### src/rtl/stopwatch_pkg.sv
// Shared constants for the stopwatch sequencing controller:
// state encoding and BCD digit limits.
package stopwatch_pkg;

    localparam logic [1:0] ST_PAUSED  = 2'd0;
    localparam logic [1:0] ST_RUNNING = 2'd1;
    localparam logic [1:0] ST_ADJUST  = 2'd2;

    localparam logic [3:0] BCD_MAX_ONES = 4'd9;
    localparam logic [3:0] BCD_MAX_TENS = 4'd5;

endpackage

### src/rtl/bcd_mod60.sv
// Two-digit BCD counter 00..(MAX_TENS)9 with synchronous clear
// and a carry that fires on the wrap back to 00.
module bcd_mod60
    import stopwatch_pkg::*;
#(
    parameter int MAX_TENS = int'(BCD_MAX_TENS)
) (
    input  logic       clk,
    input  logic       rst,
    input  logic       inc,
    input  logic       clr,
    output logic [3:0] tens,
    output logic [3:0] ones,
    output logic       carry_out
);

    localparam logic [3:0] TENS_TOP = 4'(MAX_TENS);

    logic [3:0] tens_q, tens_d;
    logic [3:0] ones_q, ones_d;
    logic       ones_top;
    logic       tens_top;

    // Next digit values; clear wins over increment.
    always_comb begin
        ones_top  = (ones_q >= BCD_MAX_ONES);
        tens_top  = (tens_q >= TENS_TOP);
        carry_out = inc & ~clr & ones_top & tens_top;
        tens_d    = tens_q;
        ones_d    = ones_q;
        if (clr) begin
            tens_d = 4'd0;
            ones_d = 4'd0;
        end else if (inc) begin
            if (ones_top) begin
                ones_d = 4'd0;
                tens_d = tens_top ? 4'd0 : tens_q + 4'd1;
            end else begin
                ones_d = ones_q + 4'd1;
            end
        end
    end

    // Digit registers.
    always_ff @(posedge clk or posedge rst) begin
        if (rst) begin
            tens_q <= 4'd0;
            ones_q <= 4'd0;
        end else begin
            tens_q <= tens_d;
            ones_q <= ones_d;
        end
    end

    assign tens = tens_q;
    assign ones = ones_q;

endmodule

### src/rtl/stopwatch_ctrl.sv
// Stopwatch sequencing controller: RUNNING/PAUSED/ADJUST FSM,
// MM:SS BCD time registers and blinking display enable.
module stopwatch_ctrl
    import stopwatch_pkg::*;
#(
    parameter bit START_RUNNING = 1'b0,
    parameter int MAX_TENS      = int'(BCD_MAX_TENS)
) (
    input  logic       CLK,
    input  logic       RST,
    input  logic       TICK_1HZ,
    input  logic       TICK_2HZ,
    input  logic       TICK_BLINK,
    input  logic       BTN_PAUSE,
    input  logic       BTN_CLR,
    input  logic       ADJ,
    input  logic       SEL,
    output logic [3:0] MT,
    output logic [3:0] MO,
    output logic [3:0] ST,
    output logic [3:0] SO,
    output logic       EN,
    output logic       PAUSED
);

    localparam logic [1:0] RST_STATE =
        START_RUNNING ? ST_RUNNING : ST_PAUSED;

    logic [1:0] state_q, state_d;
    logic       blink_q, blink_d;
    logic       en_q, en_d;
    logic       paused_q, paused_d;

    logic run_now;
    logic adj_now;
    logic sec_inc;
    logic min_inc;
    logic sec_carry;
    logic min_carry;

    // Increment enables are decoded from the pre-edge state.
    always_comb begin
        run_now = (state_q == ST_RUNNING);
        adj_now = (state_q == ST_ADJUST);
        sec_inc = (run_now & TICK_1HZ)
                | (adj_now & TICK_2HZ & SEL);
        min_inc = (run_now & sec_carry)
                | (adj_now & TICK_2HZ & ~SEL);
    end

    // Next state, blink phase and registered status outputs.
    always_comb begin
        state_d = state_q;
        if (ADJ) begin
            state_d = ST_ADJUST;
        end else if (state_q == ST_ADJUST) begin
            state_d = ST_PAUSED;
        end else if (BTN_PAUSE) begin
            state_d = (state_q == ST_RUNNING) ? ST_PAUSED : ST_RUNNING;
        end

        // Phase restarts at 1 on every entry to ADJUST.
        if (state_q != ST_ADJUST) begin
            blink_d = 1'b1;
        end else begin
            blink_d = TICK_BLINK ? ~blink_q : blink_q;
        end

        en_d     = (state_d == ST_ADJUST) ? blink_d : 1'b1;
        paused_d = (state_d != ST_RUNNING);
    end

    // Control registers.
    always_ff @(posedge CLK or posedge RST) begin
        if (RST) begin
            state_q  <= RST_STATE;
            blink_q  <= 1'b1;
            en_q     <= 1'b1;
            paused_q <= (RST_STATE != ST_RUNNING);
        end else begin
            state_q  <= state_d;
            blink_q  <= blink_d;
            en_q     <= en_d;
            paused_q <= paused_d;
        end
    end

    bcd_mod60 #(
        .MAX_TENS (MAX_TENS)
    ) u_sec (
        .clk       (CLK),
        .rst       (RST),
        .inc       (sec_inc),
        .clr       (BTN_CLR),
        .tens      (ST),
        .ones      (SO),
        .carry_out (sec_carry)
    );

    bcd_mod60 #(
        .MAX_TENS (MAX_TENS)
    ) u_min (
        .clk       (CLK),
        .rst       (RST),
        .inc       (min_inc),
        .clr       (BTN_CLR),
        .tens      (MT),
        .ones      (MO),
        .carry_out (min_carry)
    );

    assign EN     = en_q;
    assign PAUSED = paused_q;

endmodule

### config.mk
export PLATFORM = ihp-sg13g2
export DESIGN_NAME = stopwatch_ctrl
export DESIGN_NICKNAME = d
export VERILOG_FILES = /design/src/rtl/stopwatch_pkg.sv /design/src/rtl/bcd_mod60.sv /design/src/rtl/stopwatch_ctrl.sv
export SDC_FILE = /design/constraint.sdc
export NUM_CORES = 1
export LEC_CHECK = 0
export BUFFER_PORTS_ARGS = -buffer_cell sg13g2_buf_4
export CAP_MARGIN = 0
export CORE_AREA = 24 24 87 90
export DETAILED_ROUTE_END_ITERATION = 8
export DIE_AREA = 0 0 111 114
export PLACE_DENSITY = 0.85
export SKIP_CTS_REPAIR_TIMING = 1
export SLEW_MARGIN = 20
export SYNTH_ARGS = -nofsm -noshare
export SYNTH_HDL_FRONTEND = slang
export SYNTH_SLANG_ARGS = --single-unit
### constraint.sdc
create_clock -name CLK -period 2.7 [get_ports CLK]
set_clock_uncertainty 0.05 [all_clocks]
set_input_delay 0.27 -clock CLK [delete_from_list [all_inputs] [get_ports CLK]]
set_output_delay 0.27 -clock CLK [all_outputs]
set_load 0.01 [all_outputs]
Word level (Yosys, flattened, before mapping) --
Cells that the tools add are included. Widths: inputs -> output; s select.
Operators by class: equal/unequal tests 5, $lt $le $gt $ge 4, mux-type cells 21, add/subtract/negate cells 4, bitwise gates (word level) 13, reductions and logical operators 6
Operator list (count):
- $mux 4 | 14
- $add 4x1->4 const B | 4
- $and 1x1->1 | 8
- $ge 4x3->1 const B | 2
- $ge 4x4->1 const B | 2
- $reduce_bool 2->1 | 4
- $mux 2 | 3
- $eq 2x2->1 const B | 2
- $mux 1 | 4
- $reduce_and 2->1 | 2
- $not 1->1 | 3
- $eq 2x1->1 const B | 1
- $ne 2x1->1 const B | 1
- $ne 2x2->1 const B | 1
- $or 1x1->1 | 2
Storage, ports and cells: bits of input ports 9, flip-flop bits (word level) 21, logic and storage cells 61, output and inout port bits 18

Depth between registers and ports, before layout --
Gate-level depths: netlist of the first run.
depth in word-level cells 11, depth in mapped cells 7, mapped depth without buffers 5

By module --
A second synthesis of the first run with hierarchy kept.
Second synthesis, totals: cells, all modules 129, area, all modules 1912.3 um^2
By module, submodules not included:
- bcd_mod60 | cells an instance 51, instances 2, area an instance 731.2 um^2
- stopwatch_ctrl | cells an instance 27, instances 1, area an instance 450.0 um^2

Worst setup path after synthesis of the first run --
Ideal clock, no wire load.
kind input-to-reg, start in SEL, end reg u_min.tens_q[0] (netlist: u_min.tens[0]), setup time 0.119 ns, stages 5, path slack 1.512 ns, data required time 2.531 ns, arrival 1.019 ns, cell sequence nand3_1 o21ai_1 and3_1 o21ai_1 mux2_1
On the way: cells in the longest elaborated chain, start to end 9
Ends and longest elaborated chain:
- start, declared | RTL line stopwatch_ctrl.sv:17 | input logic SEL,
- $and 1x1->1 | RTL line stopwatch_ctrl.sv:46 | | (adj_now & TICK_2HZ & SEL);
- $or 1x1->1 | RTL line stopwatch_ctrl.sv:46
- $and 1x1->1 (3 in a row) | RTL line bcd_mod60.sv:28 | carry_out = inc & ~clr & ones_top & tens_top;
- $and 1x1->1 | RTL line stopwatch_ctrl.sv:47 | min_inc = (run_now & sec_carry)
- $or 1x1->1 * | RTL line stopwatch_ctrl.sv:48 | | (adj_now & TICK_2HZ & ~SEL);
- $reduce_bool 2->1 (no line) *
- $reduce_and 2->1 (no line) *
- end signal, assigned | RTL line bcd_mod60.sv:50 | tens_q <= tens_d;
- end, declared | RTL line bcd_mod60.sv:19 | logic [3:0] tens_q, tens_d;
Every way passes the cells marked *; elsewhere a longest branch is shown, timed or not. A chain may end at the register's enable or synchronous reset.

Worst setup path in the final report of the first run --
start reg state_q[1], end reg u_min.tens_q[0] (netlist: u_min.tens[0])
On the way: cells in the longest elaborated chain, start to end 11
Ends and longest elaborated chain:
- start, declared | RTL line stopwatch_ctrl.sv:29 | logic [1:0] state_q, state_d;
- start signal, assigned | RTL line stopwatch_ctrl.sv:81 | state_q <= state_d;
- $eq 2x2->1 | RTL line stopwatch_ctrl.sv:44 | adj_now = (state_q == ST_ADJUST);
- $and 1x1->1 | RTL line stopwatch_ctrl.sv:46, stopwatch_ctrl.sv:48
- $and 1x1->1 | RTL line stopwatch_ctrl.sv:46
- $or 1x1->1 | RTL line stopwatch_ctrl.sv:46
- $and 1x1->1 (3 in a row) | RTL line bcd_mod60.sv:28
- $and 1x1->1 | RTL line stopwatch_ctrl.sv:47
- $or 1x1->1 * | RTL line stopwatch_ctrl.sv:48
- $reduce_bool 2->1 (no line) *
- $reduce_and 2->1 (no line) *
Marked as above.

==> run metrics, run 1 <==
outcome completed; type of origin of the critical path flip-flop; Clock Path Buffers 2; row count 16; Slew Viols, Final 0; IO Port Bufs 24; initial DRC count 100; Setup Viol. Count Final 0; xor and xnor area share after synthesis under 10%; Final Hold Viols 0; HPWL Detailed about 2900 um; initial antenna violation count 0; CP arrival 1.37 ns; Worst-Skew Late Latency approximately 0.19 ns; Tmin final around 1.3 ns; post-synthesis cell type count 28; root buffer cell buf_2; post-synthesis simple-gate area fraction a little over a quarter; Setup TNS Final 0 ns; main combinational cell family by area after synthesis simple AND/OR/NAND/NOR gates; first-pass GRT wire length between 5000 and 6000 um; die area between 0.01 and 0.015 mm^2; GPL Wtd Cong 0.508; Starting Density roughly 52%; post-synthesis compound-gate area fraction around 15%; CTS tree built; antenna cells 0; Residual DRC 0; Core ar. 0.00380 mm^2; Well Taps 0; flop and latch count out of synthesis 19; Mapped Area 0.00197 mm^2; Avg Cell Area, Syn ~15 um^2; number of fill cells roughly 220; Peak VDD IR 2.63 mV; crit share post-route between 40% and 50%; total grt overflow 0; Hold WC Path Type in -> reg; total number of vias around 990; RSZ-0062 raised after global routing no; Ports 27; DRT Pass-1 Iters 4; synth warn 1; Worst slew margin 85.5%; CP Data Required Time 2.73 ns; Cell Pwr Density 319 mW/mm^2; via/cell ratio between 6 and 7; total routed wirelength between 3000 and 4000 um; vias in the first global route between 900 and 1000; Area Overhead vs Synth 19.1%; Crit. End Element flip-flop; H-tree lvl count 2; TritonCTS Buffers 5; Tightest Pin Transition about 0.36 ns; max-fanout violation count 0; Main synth FF type dfrbpq_1; sequential fraction of the synthesis area 47.2%; clock sink total 19; max_cap viols 0; worst setup path category reg -> reg; share of layout cells above drive strength 1 approximately a fifth; Util after Layout 61.7%; die width 111 um; Post-Synthesis Cells 129; mux contribution to synthesized area between 3 and 4%; CP Max Fanout 7; f_max 745 MHz; Final ANT Viol Nets 0; GR Util All Layers under 10%; Die Ht around 110 um; LEAKAGE 100 nW; Avg WL per Cell 23.4 um; pin count of the biggest net entering global routing 9; CTS clk-pin slew, worst paths 0.06 ns; NumNets Final ~170
[cells in the final DEF (no fill, tap or decap), types with 4 or more instances in the layout]
| master | netlist | final |
|---|---|---|
| inv_1 | 8 | 9 |
| nor3_1 | 7 | 7 |
| nand3_1 | 6 | 6 |
| o21ai_1 | 18 | 18 |
| dfrbpq_1 | 19 | 19 |
| nand2b_1 | 5 | 5 |
| buf_1 | 3 | 4 |
| nand2_1 | 5 | 5 |
| nor2_1 | 15 | 15 |
| nor2b_1 | 8 | 8 |
| and2_1 | 4 | 4 |
| buf_2 | 0 | 5 |
| buf_4 | 1 | 24 |
| a21oi_1 | 8 | 8 |
[metrics by stage]
step / worst slack, ns / hold WS [ns] / instances / power (mW) / instance area, um^2
after floorplan: 1.51 / 0.265 / 130 / 0.577 / 1980
after global placement: 1.34 / 0.264 / 153 / 0.653 / 2300
after detailed placement: 1.28 / 0.278 / 153 / 0.661 / 2300
after CTS: 1.36 / 0.161 / 159 / 0.754 / 2350
after global routing: 1.21 / 0.144 / 159 / 0.786 / 2350
final: 1.36 / 0.164 / 159 / 0.749 / 2350
[state kept, by name, summed over array words and instances (netlist names)]
register,count
state_q,2
u_min.ones,4
u_sec.ones,4
EN,1
u_sec.tens,3
blink_q,1
PAUSED,1
u_min.tens,3
[critical path, stage by stage, from the launching register on]
cell and delay, ns:
dfrbpq_1 0.24, nand3_1 0.13, o21ai_1 0.29, and3_1 0.21
o21ai_1 0.14, mux2_1 0.16
[final timing paths]
path                                from             to  slack [ns]  cells past startpoint
max                           state_q[1]  u_min.tens[0]        1.36                      5
min                                  ADJ     state_q[0]        0.16                      2
max reg2reg                   state_q[1]  u_min.tens[0]        1.36                      5
min reg2reg                u_sec.ones[3]  u_sec.ones[3]        0.29                      2
max in group asynchronous            RST  u_sec.ones[1]        1.98                      3
min in group asynchronous            RST        blink_q        0.33                      2
[synthesized netlist by cell type, types with 2 or more instances]
cell type	instances	area share (%)
nand3b_1	2	1.3
and2_1	4	1.8
o21ai_1	18	8.3
dfrbpq_1	19	47
a22oi_1	2	1.1
inv_1	8	2.2
a21oi_1	8	3.7
nor2_1	15	5.5
nand2_1	5	1.8
nor3_1	7	3.2
and3_1	2	1.3
buf_1	3	1.1
nand3_1	6	2.8
nand2b_1	5	2.3
nor2b_1	8	3.7
nand4_1	2	1.1
a21o_1	2	1.3
mux2_1	3	2.8
[metal layers]
metal   wire length, um  share of wire (%)  track usage [%]  up-vias
Metal1                -                  -                -      518
Metal2             1910                 51             11.1      439
Metal3             1640                 44             6.71       36
Metal4              171                4.6                0        0
Metal5                0                  0                0        -
[area by class of cell]
cell class / instances / area (um^2) / share of cell area (%)
multi-input combinational: 96 / 929 / 39.6
clock buffer: 5 / 45.4 / 1.93
sequential: 19 / 931 / 39.7
tie: 2 / 14.5 / 0.619
timing repair buffer: 28 / 377 / 16.1
clock inverter: 1 / 5.44 / 0.232
inverter: 8 / 43.5 / 1.86
[cells by family after synthesis]
logic type | Yosys count
compound gates | 31
buf+inv | 13
flops | 19
simple gates | 59
other cells | 1
xor+xnor | 2
mux | 4
[power by group]
group          internal, mW  switching, mW
combinational        0.0906         0.0759
clock                0.0379         0.0579
sequential            0.445         0.0414
total                 0.573          0.175
No activity file was read; power rests on OpenSTA's default activity.
==> inputs of run 2 (changes only) <==
==> constraint.sdc (replaced) <==
create_clock -name CLK -period 1.3 [get_ports CLK]
set_clock_uncertainty 0.05 [all_clocks]
set_input_delay 0.13 -clock CLK [delete_from_list [all_inputs] [get_ports CLK]]
set_output_delay 0.13 -clock CLK [all_outputs]
set_load 0.01 [all_outputs]
==> run metrics, run 2 (same netlist as run 1, synthesis figures left out) <==
GR Util All Layers 4.60% (+0.29 points); HPWL Detailed 3110 um (+7.1%); root buffer cell buf_2; clock sink total 19 (unchanged); Metal4 wire len 277 um (+62%); Hold WC Path Type in -> reg; Metal3 WL 1700 um (+3.9%); Tmin final 1.18 ns (-0.160 ns); Worst slew margin 90.4% (+4.9 points); CP arrival 1.20 ns (-0.17 ns); outcome completed; Clock Path Buffers 2 (unchanged); row count 16 (unchanged); share of layout cells above drive strength 1 21.0% (+1.5 points); Cell Pwr Density 654 mW/mm^2 (+100%); crit path cell chain nand3_1 > o21ai_1 > and3_1 > o21ai_1 > buf_1 > o21ai_1; CP Max Fanout 7 (unchanged); initial antenna violation count 0 (unchanged); total grt overflow 0 (unchanged); Worst path most repeated cell o21ai_1; via/cell ratio 6.16 (-1.4%); Util after Layout 63.6% (+1.9 points); register area 934 um^2 (+0.39%); DR top layer Metal5; total routed wirelength 3910 um (+5.2%); Avg WL per Cell 23.4 um (+0.15%); family with the most delay on the worst path compound AO/OA/AOI/OAI gates; pin count of the biggest net entering global routing 9 (unchanged); Starting Density 51.8% (unchanged); first-pass GRT wire length 6380 um (+7.4%); Worst Path Buf+Inv 1 (+1); R2R depth 6 (+1); FF-to-FF End u_min.tens[2]; Final Hold Viols 0 (unchanged); Area Overhead vs Synth 22.7%; die width 111 um (unchanged); WHS Endpoint state_q[0]; TritonCTS Buffers 5 (unchanged); die area 0.0127 mm^2 (unchanged); CP Data Required Time 1.32 ns (-1.41 ns); type of origin of the critical path flip-flop; DRT Pass-1 Iters 4 (unchanged); total number of vias 1028 (+3.5%); Metal2 Wirelength 1920 um (+0.58%); CTS tree built; Setup TNS Final 0 ns (unchanged); Final ANT Viol Nets 0 (unchanged); max_cap viols 0 (unchanged); Well Taps 0 (unchanged); area of the multi-input gates 940 um^2 (+1.2%); initial DRC count 85 (-15%); vias in the first global route 1000 (+3.2%); worst setup path category reg -> reg; Crit. End Element flip-flop; Slew Viols, Final 0 (unchanged); max-fanout violation count 0 (unchanged); number of fill cells 206 (-5.1%); Ports 27 (unchanged); antenna cells 0 (unchanged); IO Port Bufs 24 (unchanged); Residual DRC 0 (unchanged); Peak VDD IR 13.7 mV (+420%); Tightest Pin Transition 0.242 ns (-0.122 ns); Worst-Skew Late Latency 0.19 ns (about the same); H-tree lvl count 2 (unchanged); NumNets Final 177 (+4.7%); RSZ-0062 raised after global routing no; crit share post-route 91.0% (+41 points); most frequent cells in the layout 24 x buf_4, 18 x o21ai_1, 17 x dfrbpq_1, 14 x nor2_1, 12 x buf_1; CTS clk-pin slew, worst paths 0.06 ns (about the same); internal reg-to-reg setup slack 0.12 ns (-1.24 ns); Setup Viol. Count Final 0 (unchanged); GPL Wtd Cong 0.509 (+0.16%); crit-path max cell delay 0.23 ns (-0.06 ns); Min-Delay Path Depth 2 (unchanged); commonest non-fill, non-tap cell in the layout buf_4; Worst R2R Start state_q[1]; Core ar. 0.00380 mm^2 (unchanged); Die Ht 114 um (unchanged); LEAKAGE 98.4 nW (-1.9%); f_max 845 MHz (+14%); min-delay src ADJ; critical path's slowest cell dfrbpq_2
==> run 2: cell count changes in the layout (fill, tap and decap cells not counted) <==
cell / change
dfrbpq_1: -2
nor2_2: +1
buf_1: +8
nor2_1: -1
dfrbpq_2: +2
nor3_2: +1
nor3_1: -1
==> run 2: through the flow <==
step	hold WS (ns)	area, um^2	setup slack, ns	instances	power [mW]
after floorplan	0.136	1980	0.157	130	1.20
after CTS	0.0206	2380	0.00990	164	1.59
after detailed placement	0.226	2330	0.0515	158	1.39
final	0.0305	2420	0.117	167	1.58
after global placement	0.223	2330	0.154	158	1.36
after global routing	0.00496	2420	0.00366	167	1.67
==> run 2: layer usage <==
layer | track usage (%) | vias to the layer above
Metal5 | 0 | -
Metal4 | 0 | 2
Metal3 | 6.73 | 50
Metal2 | 12.5 | 444
Metal1 | - | 532
==> run 2: worst register-to-register path, delay by kind of cell, from the launching register on <==
kind                   cells  stage delay (ns)
AOI/OAI and AO/OA          3             0.40
and+or+nand+nor            2             0.28
DFF                        1             0.23
buffers and inverters      1             0.11
==> run 2: layout make-up <==
type	instances	area share, %
Tie cell	2	0.600
Sequential cell	19	38.6
Clock inverter	1	0.225
Clock buffer	5	1.88
Multi-Input combinational cell	96	38.9
Inverter	8	1.80
Timing Repair Buffer	36	18.0
==> run 2: how the worst max path moves through the flow <==
stage | depth (start not counted) | end | slack, ns | startpoint
after floorplan | 5 | u_min.tens[0] | 0.16 | u_sec.tens[0]
after global placement | 5 | u_min.tens[0] | 0.15 | u_sec.ones[2]
after detailed placement | 5 | u_min.tens[0] | 0.05 | u_sec.ones[2]
after CTS | 5 | u_min.tens[1] | 0.01 | state_q[1]
after global routing | 4 | u_min.tens[0] | 0.004 | u_min.ones[0]
final | 6 | u_min.tens[2] | 0.12 | state_q[1]
==> run 2: where the power goes <==
group	switching (mW)	internal [mW]
clock network	0.126	0.0788
logic	0.172	0.197
registers	0.0825	0.924
total	0.381	1.20
